File: src/rtl/mem_wb_stage.sv
// MEM/WB pipeline register: valid/stall/flush handling plus sub-word load
// extraction for writeback. Optional retire counter under MEM_WB_RETIRE_CNT_EN.
module mem_wb_stage #(
  parameter int DATA_WIDTH       = 32,
  parameter int REG_ADDR_WIDTH   = 4,
  parameter int RETIRE_CNT_WIDTH = 32
) (
  input  logic                        clock,
  input  logic                        reset,
  input  logic                        stall,
  input  logic                        flush,
  input  logic                        valid_in,
  input  logic [DATA_WIDTH-1:0]       DataOutDataMemory_in,
  input  logic [DATA_WIDTH-1:0]       ALUResult_in,
  input  logic                        memToReg_in,
  input  logic [1:0]                  loadSize_in,
  input  logic                        loadSigned_in,
  input  logic [REG_ADDR_WIDTH-1:0]   registerFileWrite_in,
  input  logic                        regWrite_in,
  output logic                        valid,
  output logic [DATA_WIDTH-1:0]       DataOutDataMemory,
  output logic [DATA_WIDTH-1:0]       ALUResult,
  output logic                        memToReg,
  output logic [REG_ADDR_WIDTH-1:0]   registerFileWrite,
  output logic                        regWrite,
  output logic [DATA_WIDTH-1:0]       writeBackData,
  output logic                        regWriteEnable,
  output logic [RETIRE_CNT_WIDTH-1:0] retireCount
);

  localparam logic [1:0] SIZE_BYTE = 2'd0;
  localparam logic [1:0] SIZE_HALF = 2'd1;

  logic                      valid_q,      valid_d;
  logic [DATA_WIDTH-1:0]     mem_data_q,   mem_data_d;
  logic [DATA_WIDTH-1:0]     alu_result_q, alu_result_d;
  logic                      mem_to_reg_q, mem_to_reg_d;
  logic [1:0]                load_size_q,  load_size_d;
  logic                      load_signed_q, load_signed_d;
  logic [REG_ADDR_WIDTH-1:0] rf_write_q,   rf_write_d;
  logic                      reg_write_q,  reg_write_d;
  logic                      load_en;

  // valid marks a real instruction in the stage; stall holds every field,
  // flush replaces the contents with an all-zero bubble and beats stall.
  assign load_en = !flush && !stall;

  always_comb begin
    valid_d       = valid_q;
    mem_data_d    = mem_data_q;
    alu_result_d  = alu_result_q;
    mem_to_reg_d  = mem_to_reg_q;
    load_size_d   = load_size_q;
    load_signed_d = load_signed_q;
    rf_write_d    = rf_write_q;
    reg_write_d   = reg_write_q;
    if (flush) begin
      valid_d       = 1'b0;
      mem_data_d    = '0;
      alu_result_d  = '0;
      mem_to_reg_d  = 1'b0;
      load_size_d   = 2'd0;
      load_signed_d = 1'b0;
      rf_write_d    = '0;
      reg_write_d   = 1'b0;
    end else if (!stall) begin
      valid_d       = valid_in;
      mem_data_d    = DataOutDataMemory_in;
      alu_result_d  = ALUResult_in;
      mem_to_reg_d  = memToReg_in;
      load_size_d   = loadSize_in;
      load_signed_d = loadSigned_in;
      rf_write_d    = registerFileWrite_in;
      reg_write_d   = regWrite_in;
    end
  end

  always_ff @(negedge clock) begin
    if (reset) begin
      valid_q       <= 1'b0;
      mem_data_q    <= '0;
      alu_result_q  <= '0;
      mem_to_reg_q  <= 1'b0;
      load_size_q   <= 2'd0;
      load_signed_q <= 1'b0;
      rf_write_q    <= '0;
      reg_write_q   <= 1'b0;
    end else begin
      valid_q       <= valid_d;
      mem_data_q    <= mem_data_d;
      alu_result_q  <= alu_result_d;
      mem_to_reg_q  <= mem_to_reg_d;
      load_size_q   <= load_size_d;
      load_signed_q <= load_signed_d;
      rf_write_q    <= rf_write_d;
      reg_write_q   <= reg_write_d;
    end
  end

  assign valid             = valid_q;
  assign DataOutDataMemory = mem_data_q;
  assign ALUResult         = alu_result_q;
  assign memToReg          = mem_to_reg_q;
  assign registerFileWrite = rf_write_q;
  assign regWrite          = reg_write_q;
  assign regWriteEnable    = reg_write_q & valid_q;

  // Sub-word lanes always come from the low 32 bits of the memory word.
  logic [31:0] mem_lo32;
  generate
    if (DATA_WIDTH >= 32) begin : g_lo32_wide
      assign mem_lo32 = mem_data_q[31:0];
    end else begin : g_lo32_narrow
      assign mem_lo32 = {{(32-DATA_WIDTH){1'b0}}, mem_data_q};
    end
  endgenerate

  logic [1:0]             byte_off;
  logic [7:0]             byte_lane;
  logic [15:0]            half_lane;
  logic [DATA_WIDTH+7:0]  byte_ext;
  logic [DATA_WIDTH+15:0] half_ext;

  assign byte_off = alu_result_q[1:0];

  always_comb begin
    byte_lane = 8'(mem_lo32 >> {byte_off, 3'b000});
    half_lane = byte_off[1] ? mem_lo32[31:16] : mem_lo32[15:0];
    byte_ext  = {{DATA_WIDTH{load_signed_q & byte_lane[7]}}, byte_lane};
    half_ext  = {{DATA_WIDTH{load_signed_q & half_lane[15]}}, half_lane};
    writeBackData = alu_result_q;
    if (mem_to_reg_q) begin
      case (load_size_q)
        SIZE_BYTE: writeBackData = byte_ext[DATA_WIDTH-1:0];
        SIZE_HALF: writeBackData = half_ext[DATA_WIDTH-1:0];
        default:   writeBackData = mem_data_q;
      endcase
    end
  end

`ifdef MEM_WB_RETIRE_CNT_EN
  logic [RETIRE_CNT_WIDTH-1:0] retire_cnt_q, retire_cnt_d;

  always_comb begin
    retire_cnt_d = retire_cnt_q;
    if (load_en && valid_in) begin
      retire_cnt_d = retire_cnt_q + RETIRE_CNT_WIDTH'(1);
    end
  end

  always_ff @(negedge clock) begin
    if (reset) begin
      retire_cnt_q <= '0;
    end else begin
      retire_cnt_q <= retire_cnt_d;
    end
  end

  assign retireCount = retire_cnt_q;
`else
  assign retireCount = '0;
`endif

endmodule

File: config.mk
export PLATFORM = asap7
export DESIGN_NAME = mem_wb_stage
export DESIGN_NICKNAME = d
export VERILOG_FILES = /design/src/rtl/mem_wb_stage.sv
export SDC_FILE = /design/constraint.sdc
export NUM_CORES = 1
export LEC_CHECK = 0
export BUFFER_PORTS_ARGS = -buffer_cell BUFx4_ASAP7_75t_R
export CAP_MARGIN = 20
export CORE_MARGIN = 3
export CORE_UTILIZATION = 44
export CORNER = TC
export CTS_CLUSTER_DIAMETER = 8
export DETAILED_ROUTE_END_ITERATION = 8
export PLACE_DENSITY = 0.82
export RECOVER_POWER = 25
export SETUP_SLACK_MARGIN = 5.0
export SLEW_MARGIN = 20
export SYNTH_ARGS = -nofsm -noshare
export SYNTH_HDL_FRONTEND = slang
export SYNTH_SLANG_ARGS = --single-unit
File: constraint.sdc
# times in ps, capacitances in fF
create_clock -name clock -period 340 [get_ports clock]
set_input_delay 34 -clock clock [delete_from_list [all_inputs] [get_ports clock]]
set_output_delay 34 -clock clock [all_outputs]
set_load 10 [all_outputs]
* Word level (Yosys, flattened, before mapping)
Index checks and enable logic that the tools add are counted.
Storage, ports and cells: word-level logic and storage cells 18, output and inout port bits 136, register bits after elaboration 74
Cells by class: eq/ne operators 1, mux-type cells 3, shifts and indexed selects 1, bitwise gates (word level) 3, reductions and logical operators 2
Operators by type and width (number):
- $pmux 32 s2 | 1
- $mux 32 | 1
- $shr 32x5->8 | 1
- $mux 16 | 1
- $and 1x1->1 | 3
- $eq 2x1->1 const B | 1
- $logic_not 2->1 | 1
- $reduce_or 2->1 | 1

* Depth between registers and ports, before layout
Gate-level depths: netlist of run 1.
word-level depth 4, gate-level depth with buffers 8, depth with buffers taken out 5

==> impl_results.md, run 1 <==
- Average size of a mapped cell: 0.1223 µm²
- Worst endpoint data arrival time: 494 ps
- Switching share of total power: 0.3481
- Post-route ant nets: 0
- Kind of end point of the critical path: output pin
- RSZ-0062 raised after global routing: true
- Relative slew slack: 0.6531
- Critical path launch point type: register
- Combinational share of power: 0.372
- Clock share of power: 0.249
- Crit Path Category: reg -> out
- GRT M3 Usage: 0.1533
- Largest net degree at the start of global routing: 42
- Run status: complete, but fails checks
- Warnings, synthesis: 1
- Source of the worst hold timing path: registerFileWrite[1]
- Failing checks: setup timing
- Count of cell types in the netlist: 24
- Worst hold margin: 79.26 ps
- Die Footprint: 305.4 µm²
- Count of input and output buffers: 181
- Fraction of final layout cells with drive strength greater than 1: 0.7472
- CP required: 306 ps
- Final hold violation count: 0
- Cell area after layout: 90.56 µm²
- Worst clock skew: 0 ps
- Number of buffers on the longest clock path: 2
- Gr usage total: 0.08396
- Cells taking the most area after synthesis: DFFLQNx1 37%, OA211x2 16%, OR2x2 14%
- Largest delay share family, worst path: compound AO/OA/AOI/OAI gates
- Routed via count: 5267
- Nets: 785
- Remaining DRCs: 0
- Vertical die dimension: 17.48 µm
- Total iterations of the first detailed-routing run: 4
- Deepest level of the CTS H-tree: 3
- Maximum single-stage delay on the critical path: 82 ps
- Most used cell, CP: BUFx6f
- Total gr overflow: 0
- GP Congestion: 0.5944
- Post-synthesis sequential area ratio: 0.3723
- Clock-pin slew reported for the worst setup and hold paths after clock tree synthesis: 20 ps
- Via density: 6.634
- Measured slew at the worst slew-check pin: 111.0 ps
- Sequential group share of total power: 0.379
- Cell accounting for the most synthesized area: DFFLQNx1
- Layer carrying the most global-route usage: M3
- Slack of the critical path: -188.2 ps
- Post-synthesis instance area: 57.96 µm²
- Via count of the first global-routing pass: 5115
- Number of top-level design ports: 214
- Crit path max fanout: 8
- Worst hold-check path type: reg -> reg
- First-pass GRT wire length: 3.111 mm
- Cell area after placement: 80.69 µm²
- HPWL after DPL: 1.780 mm
- Leak Pwr: 112.6 nW
- Switching power summed over all nets: 0.2544 mW
- Pre-CTS worst setup slack: -129.4 ps
- Clock root buffer: BUFx4
- Relative area change from synthesis to final layout: 56.25%
- Slowest stage cell, crit path: DFFLQNx2
- Internal Dissipation: 0.4764 mW
- IR drop worst, VDD: 3566 µV
- Inserted Clock Buffers: 9
- Worst R2R Start: ALUResult[1]
- Initial core utilization: 0.4573
- Post-layout util: 0.7146
- Power per cell area: 8072 mW/mm²
- Core box area: 126.7 µm²
- M4 routing resource usage after global routing: 0.06771
- Diodes inserted: 0
- Syn Inst Count: 474
- Combined buffer and inverter count along the critical path: 2
- Synthesized flop and latch total: 74
- M2 track demand over resource in global routing: 0.1476
- Drt initial violations: 63
- Clock sinks: 74
- CTS tree: done
- Critical path origin: ALUResult[1]
- Mean routed wirelength per cell: 2.782 µm
- Number of standard-cell rows in the floorplan: 41
- Clock latency at the later pin of the worst-skew pair: 66 ps
- Share of Yosys cell area claimed by the top area cell type: 0.3723
- Critical-path cell list: NAND2x1 -> OA211x2 -> OAI21x1 -> AO21x2 -> BUFx6f -> AOI22x1 -> BUFx6f
- Post-Route WL: 2.209 mm
- Max Cap Viol: 0
- Final-report setup violation count: 104
- Fin. max-slew vios: 0
- Horiz. Die Dim: 17.48 µm
## per-stage QoR
stage	std cells	total power, mW	setup TNS (ps)
floorplan	505	0.4577	-3461
global placement	760	0.5270	-4048
detailed placement	760	0.5285	-4217
CTS	787	0.7284	-9327
global route	794	0.7484	-9999
finish	794	0.7310	-9259
## power by group through the flow
stage / sequential [mW] / combinational (mW) / clock, mW
2_1_floorplan: 0.283 / 0.174 / 0
6_report: 0.277 / 0.272 / 0.182
3_5_place_dp: 0.285 / 0.244 / 0
4_1_cts: 0.276 / 0.270 / 0.182
5_1_grt: 0.278 / 0.280 / 0.191
3_3_place_gp: 0.285 / 0.242 / 0
## state kept, by name, indices dropped and copies added, names as in the netlist
register	count
memToReg	1
ALUResult	32
registerFileWrite	4
valid	1
DataOutDataMemory	32
load_size_q	2
regWrite	1
load_signed_q	1
## Yosys cell counts
cell type,instances
OR2x2,90
OA211x2,78
DFFLQNx1,74
INVx1,69
BUFx2,61
AOI22x1,28
OA21x2,12
NAND2x1,9
AND2x2,6
AO21x1,6
OA22x2,6
OR3x1,6
INVx2,5
AO221x1,4
AND3x1,3
AO32x1,3
OAI21x1,3
AOI21x1,2
BUFx12f,2
BUFx6f,2
NOR2x1,2
AND2x4,1
NOR2x2,1
TIELOx1,1
## tightest hold or removal path: stages (launching register included)
cell and delay (ps):
DFFLQNx1 57, INVx2 11, OA211x2 25
## metal layers
metal  up-vias  routed length [µm]
M5           0                 208
M6           0                   0
M4         140                 393
M1        1996                   -
M2        2692                 670
M7           -                   0
M3         439                 936
## path summary, 6_finish.rpt
kind	endpoint	slack, ps	cells after the start
setup / recovery	writeBackData[29]	-188	7
hold / removal	registerFileWrite[1]	79	2
setup reg to reg	ALUResult[1]	151	5
hold reg to reg	registerFileWrite[1]	79	2
## cells in the final DEF (no fill, tap or decap), drive strengths merged, types with 7 or more instances in the layout
master,synthesis,final
AND2,7,7
AOI22,28,28
BUF,65,272
DFFLQN,74,74
INV,74,74
NAND2,9,9
OA21,12,12
OA211,78,78
OR2,90,90
TIELO,1,32
## cell families after synthesis
kind of cell           after synthesis  synth area share
AOI/OAI and AO/OA                  142            0.2989
DFF                                 74            0.3723
other                                1         0.0007547
and+or+nand+nor                    118            0.1801
buffers and inverters              139            0.1479
## final cells by class
class | count | area [µm²]
flip-flops and latches | 74 | 21.65
well taps | 82 | 2.391
repair buffers | 256 | 31.10
fillers | 588 | 36.17
clock buffers | 16 | 1.823
multi-input cells | 260 | 28.01
inverters | 74 | 4.184
tie cells | 32 | 1.400
## repair_timing
| item | in CTS | in global routing |
|---|---|---|
| pin swaps | 17 | 23 |
| cloned | 0 | 0 |
| resized for setup | 259 | 29 |
| endpoints found under the setup margin | 104 | 104 |
| setup buffers | 18 | 9 |
| hold buffers | 0 | 0 |
(Power assumes the default switching activity.)
==> inputs of run 2 (changes only) <==
- PLACE_DENSITY: 0.82 -> 0.76
==> run 2 against run 1 <==
The run still ends with setup timing unresolved. Core utilization up 1.0 points. First-iteration DRC count grew 79%. Non-clock buffer count increased by 11. Die area did not move. Largest cell class unchanged. Sequential power is essentially flat. Critical path depth stayed put. Design area grew 1.4%. Clock skew stayed put. Global-route usage barely moved. Critical path type unchanged. Register-to-register slack gained 4 ps. Setup slack gained 4.5 ps.
==> impl_results.md, run 2 (same netlist as run 1, synthesis figures left out) <==
- Run status: complete, but fails checks
- Failing checks: setup timing
- Total power: 0.7191 mW (-1.6%)
- Worst endpoint data arrival time: 490 ps (-5 ps)
- Internal Dissipation: 0.4661 mW (-2.2%)
- Switching power summed over all nets: 0.2529 mW (-0.59%)
- Crit Path Category: reg -> out
- Initial core utilization: 0.4573 (unchanged)
- First-pass GRT wire length: 3.098 mm (-0.42%)
- Sequential Area: 21.64 µm² (about the same)
- Switching share of total power: 0.3517 (+0.003630)
- Relative area change from synthesis to final layout: 58.46%
- Diodes inserted: 0 (unchanged)
- WL M4: 398 µm (+1.3%)
- Drt initial violations: 113 (+79%)
- Number of buffers on the longest clock path: 2 (unchanged)
- Total iterations of the first detailed-routing run: 4 (unchanged)
- IR drop worst, VDD: 2837 µV (-20%)
- Clock share of power: 0.232 (-0.017)
- Clock-pin slew reported for the worst setup and hold paths after clock tree synthesis: 20 ps (about the same)
- GP Congestion: 0.5921 (-0.39%)
- RSZ-0062 raised after global routing: true
- CP required: 306 ps (about the same)
- Core box area: 126.7 µm² (unchanged)
- Wire length on M3: 910 µm (-2.8%)
- Remaining DRCs: 0 (unchanged)
- HPWL after DPL: 1.788 mm (+0.47%)
- Post-route setup TNS: -9139 ps (+119.3 ps)
- Worst hold-check path type: reg -> reg
- Via density: 6.609 (-0.37%)
- Largest net degree at the start of global routing: 46 (+9.5%)
- Worst clock skew: 0 ps (unchanged)
- Final-report setup violation count: 104 (unchanged)
- Number of inserted filler cells in the final layout: 626 (+6.5%)
- Number of top-level design ports: 214 (unchanged)
- Fin. max-slew vios: 0 (unchanged)
- Deepest level of the CTS H-tree: 3 (unchanged)
- Clock latency at the later pin of the worst-skew pair: 66 ps (about the same)
- Combinational share of power: 0.384 (+0.012)
- Leak Pwr: 115.2 nW (+2.3%)
- Nets: 796 (+1.4%)
- Critical path launch point type: register
- Mean routed wirelength per cell: 2.743 µm (-1.4%)
- Reg-to-reg slack, setup: 156 ps (+4 ps)
- Sequential group share of total power: 0.384 (+0.005)
- Measured slew at the worst slew-check pin: 133.6 ps (+22.60 ps)
- Clock root buffer: BUFx4
- Max Cap Viol: 0 (unchanged)
- Kind of end point of the critical path: output pin
- Number of standard-cell rows in the floorplan: 41 (unchanged)
- Crit path max fanout: 8 (unchanged)
- Fraction of final layout cells with drive strength greater than 1: 0.7483 (+0.001080)
- Vertical die dimension: 17.48 µm (unchanged)
- Power per cell area: 7830 mW/mm² (-3.0%)
- Post-Route WL: 2.208 mm (about the same)
- Post-route ant nets: 0 (unchanged)
- M2 Wirelength: 683 µm (+1.9%)
- Count of input and output buffers: 181 (unchanged)
- Die Footprint: 305.4 µm² (unchanged)
- Multi-input gate area in the final layout: 28.17 µm² (+0.57%)
- Inserted Clock Buffers: 9 (unchanged)
- Total gr overflow: 0 (unchanged)
- Horiz. Die Dim: 17.48 µm (unchanged)
- Slack of the critical path: -183.7 ps (+4.519 ps)
- Clock sinks: 74 (unchanged)
- Number of hold-repair buffers added at the cts stage: 0 (unchanged)
- CTS tree: done
- Commonest non-fill, non-tap cells in the layout: 120 x BUFx6f, 90 x OR2x2, 86 x BUFx4
- Commonest non-fill, non-tap cell in the layout: BUFx6f
- Relative slew slack: 0.5825 (-0.07061)
- Via count of the first global-routing pass: 5066 (-0.96%)
- Routed via count: 5320 (+1.0%)
- Gr usage total: 0.08391 (about the same)
- Final hold violation count: 0 (unchanged)
## run 2: cell types whose count changed in the layout (fill, tap and decap cells not counted), sizes merged
cell,previous run,this run
BUF,272,282
INV,74,75
## run 2: power groups by stage
stage | combinational [mW] | clock [mW] | sequential [mW]
global route | 0.285 | 0.178 | 0.277
finish | 0.276 | 0.167 | 0.276
detailed placement | 0.246 | 0 | 0.285
floorplan | 0.174 | 0 | 0.283
global placement | 0.245 | 0 | 0.285
CTS | 0.272 | 0.169 | 0.276
## run 2: layout make-up
type / instances / share of cell area
clock buffer: 15 / 0.01715
clock inverter: 1 / 0.0007938
inverter: 74 / 0.04636
tie: 32 / 0.01524
tap: 82 / 0.02604
timing repair buffer: 267 / 0.3521
multi-input combinational: 260 / 0.3067
sequential: 74 / 0.2356
## run 2: final timing paths
kind                        startpoint              endpoint  cells after the start
setup reg to reg          ALUResult[1]          ALUResult[1]                      5
hold reg to reg   registerFileWrite[3]  registerFileWrite[3]                      2
setup / recovery          ALUResult[1]     writeBackData[31]                      7
hold / removal    registerFileWrite[3]  registerFileWrite[3]                      2
## run 2: timing repair
item / CTS / global route
hold endpoints to repair: 0 / 0
pin swaps: 25 / 4
setup buffers: 18 / 15
endpoints found under the setup margin: 104 / 104
gates resized for setup: 254 / 33
## run 2: critical path, stage by stage (launching register included)
cell and delay [ps]:
DFFLQNx2 80, NAND2x1 21, OA211x2 33, OAI21x1 15
AO21x2 31, BUFx6f 24, AOI22x1 19, BUFx6f 26
## run 2: stage by stage
stage | setup WS [ps] | area, µm² | hold WS, ps | util | cells
6_report | -183.7 | 91.84 | 79.95 | 0.7247 | 805
4_1_cts | -186.7 | 90.19 | 80.19 | 0.7117 | 792
2_1_floorplan | -123.7 | 59.75 | 76.50 | - | 505
5_1_grt | -194.9 | 91.84 | 83.41 | 0.7247 | 805
3_5_place_dp | -124.5 | 81.59 | 76.16 | 0.6438 | 765
3_3_place_gp | -118.0 | 81.59 | 76.40 | 0.6438 | 765
## run 2: per-layer routing
metal / up-vias / part of all wire / track usage
M1: 2018 / - / -
M2: 2727 / 0.31 / 0.1465
M3: 426 / 0.41 / 0.1483
M4: 147 / 0.18 / 0.07388
M5: 2 / 0.098 / 0.04983
M6: 0 / 0 / 0
M7: - / 0 / 0
==> inputs of run 3 (changes only) <==
- CTS_BUF_LIST: default -> BUFx8_ASAP7_75t_R
==> run 3 against run 2 <==
First-iteration DRC count increased by 7.1%. Combinational power barely moved. Sequential power about the same. The flow still finishes with violations (setup timing). Non-clock buffer count shrank 2.
==> impl_results.md, run 3 (same netlist as run 1, synthesis figures left out) <==
- Failing checks: setup timing
- Commonest non-fill, non-tap cell in the layout: BUFx6f
- Maximum single-stage delay on the critical path: 78 ps (-2 ps)
- Routed via count: 5316 (-0.075%)
- Remaining DRCs: 0 (unchanged)
- Crit Path Category: reg -> out
- Final hold violation count: 0 (unchanged)
- Leak Pwr: 115.8 nW (+0.54%)
- Post-route setup TNS: -7911 ps (+1228 ps)
- Internal Dissipation: 0.5001 mW (+7.3%)
- Clock latency at the later pin of the worst-skew pair: 57 ps (-9 ps)
- Post-layout util: 0.7278 (+0.003107)
- Worst clock skew: 0 ps (unchanged)
- Deepest level of the CTS H-tree: 3 (unchanged)
- Run status: complete, but fails checks
- Worst endpoint data arrival time: 478 ps (-12 ps)
- CP required: 306 ps (about the same)
- WL M4: 398 µm (unchanged)
- Final-report setup violation count: 104 (unchanged)
- DP Cell Count: 765 (unchanged)
- Fraction of final layout cells with drive strength greater than 1: 0.7420 (-0.006246)
- Number of buffers on the longest clock path: 2 (unchanged)
- Via density: 6.620 (+0.17%)
- Post-Route WL: 2.209 mm (about the same)
- Worst hold margin: 80.04 ps (+0.09560 ps)
- Number of top-level design ports: 214 (unchanged)
- GP Congestion: 0.5921 (unchanged)
- Initial core utilization: 0.4573 (unchanged)
- Crit path max fanout: 8 (unchanged)
- Clock root buffer: BUFx8
- Switching power summed over all nets: 0.2557 mW (+1.1%)
- Number of standard-cell rows in the floorplan: 41 (unchanged)
- Slack of the critical path: -172.1 ps (+11.67 ps)
- Kind of end point of the critical path: output pin
- Core box area: 126.7 µm² (unchanged)
- Horiz. Die Dim: 17.48 µm (unchanged)
- Total power: 0.7559 mW (+5.1%)
- Number of hold-repair buffers added at the cts stage: 0 (unchanged)
- M2 Wirelength: 672 µm (-1.6%)
- Total iterations of the first detailed-routing run: 4 (unchanged)
- Measured slew at the worst slew-check pin: 140.7 ps (+7.119 ps)
- RSZ-0062 raised after global routing: true
- Total gr overflow: 0 (unchanged)
- Critical-path cell list: NAND2x1 -> OA211x2 -> OAI21x1 -> AO21x2 -> BUFx6f -> AOI22x1 -> BUFx6f
- Worst hold-check path type: reg -> reg
- Wire length on M3: 913 µm (+0.33%)
- Combinational share of power: 0.365 (-0.019)
- Commonest non-fill, non-tap cells in the layout: 120 x BUFx6f, 90 x OR2x2, 78 x OA211x2
- Count of non-filler cells in the finished layout: 803 (-0.25%)
- First-pass GRT wire length: 3.108 mm (+0.32%)
- Gr usage total: 0.08426 (+0.0003570)
- Switching share of total power: 0.3383 (-0.01340)
- Relative slew slack: 0.5602 (-0.02225)
- Post-route ant nets: 0 (unchanged)
- HPWL after DPL: 1.788 mm (unchanged)
- Die Footprint: 305.4 µm² (unchanged)
- Via count of the first global-routing pass: 5071 (+0.099%)
- Vertical die dimension: 17.48 µm (unchanged)
- Clock share of power: 0.267 (+0.035)
- Critical path launch point type: register
- Clock-pin slew reported for the worst setup and hold paths after clock tree synthesis: 14 ps (-6 ps)
- Nets: 794 (-0.25%)
- Most used cell, CP: BUFx6f
- Power per cell area: 8196 mW/mm² (+4.7%)
- Sequential group share of total power: 0.368 (-0.016)
- Largest net degree at the start of global routing: 46 (unchanged)
- Diodes inserted: 0 (unchanged)
- IR drop worst, VDD: 3120 µV (+10%)
- Inserted Clock Buffers: 9 (unchanged)
- Clock sinks: 74 (unchanged)
- Fin. max-slew vios: 0 (unchanged)
- Relative area change from synthesis to final layout: 59.14%
- Max Cap Viol: 0 (unchanged)
- Mean routed wirelength per cell: 2.751 µm (+0.29%)
- CTS tree: done
- Count of input and output buffers: 181 (unchanged)
- Slowest stage cell, crit path: DFFLQNx2
- Drt initial violations: 121 (+7.1%)
run 3: changes by cell type in the layout (fill, tap and decap cells not counted), sizes merged:
cell	change
BUF	-6
INV	+4
run 3: area by class of cell:
class                           count  area [µm²]
Timing Repair Buffer              265       32.16
Sequential cell                    74       21.64
Tap cell                           82       2.391
Tie cell                           32       1.400
Clock buffer                       11       1.925
Multi-Input combinational cell    260       28.23
Inverter                           74       4.228
Fill cell                         614       34.50
Clock inverter                      5      0.2624
run 3: power groups by stage:
stage / clock network (mW) / registers (mW) / logic, mW
2_1_floorplan: 0 / 0.283 / 0.174
3_3_place_gp: 0 / 0.285 / 0.245
3_5_place_dp: 0 / 0.285 / 0.246
4_1_cts: 0.205 / 0.277 / 0.273
5_1_grt: 0.214 / 0.278 / 0.284
6_report: 0.202 / 0.278 / 0.276
run 3: repair_timing:
action,4_1_cts,5_1_grt
pin swaps,23,9
setup endpoints to repair,104,104
resized for setup,254,30
setup buffers,18,13
run 3: per-stage QoR:
stage          area (µm²)  worst slack, ps
2_1_floorplan       59.75           -123.7
3_3_place_gp        81.59           -118.0
3_5_place_dp        81.59           -124.5
4_1_cts             90.79           -175.3
5_1_grt             92.23           -181.9
6_report            92.23           -172.1
run 3: final timing paths:
path / slack (ps) / startpoint / cells after the start / to
worst max-delay path: -172 / ALUResult[1] / 7 / writeBackData[31]
worst min-delay path: 80 / registerFileWrite[3] / 2 / registerFileWrite[3]
worst max register to register: 157 / ALUResult[1] / 5 / ALUResult[1]
worst min register to register: 80 / registerFileWrite[3] / 2 / registerFileWrite[3]
run 3: critical path, delay by kind of cell (launching register included):
| family | cells | cell delay (ps) |
|---|---|---|
| AO/OA/AOI/OAI | 4 | 97 |
| buffers and inverters | 2 | 50 |
| flip-flops | 1 | 78 |
| AND/OR/NAND/NOR | 1 | 21 |
run 3: per-layer routing:
metal | vias to the layer above | global-route usage
M7 | - | 0
M6 | 0 | 0
M5 | 4 | 0.05102
M4 | 154 | 0.07426
M3 | 399 | 0.1495
M2 | 2745 | 0.1456
M1 | 2014 | -
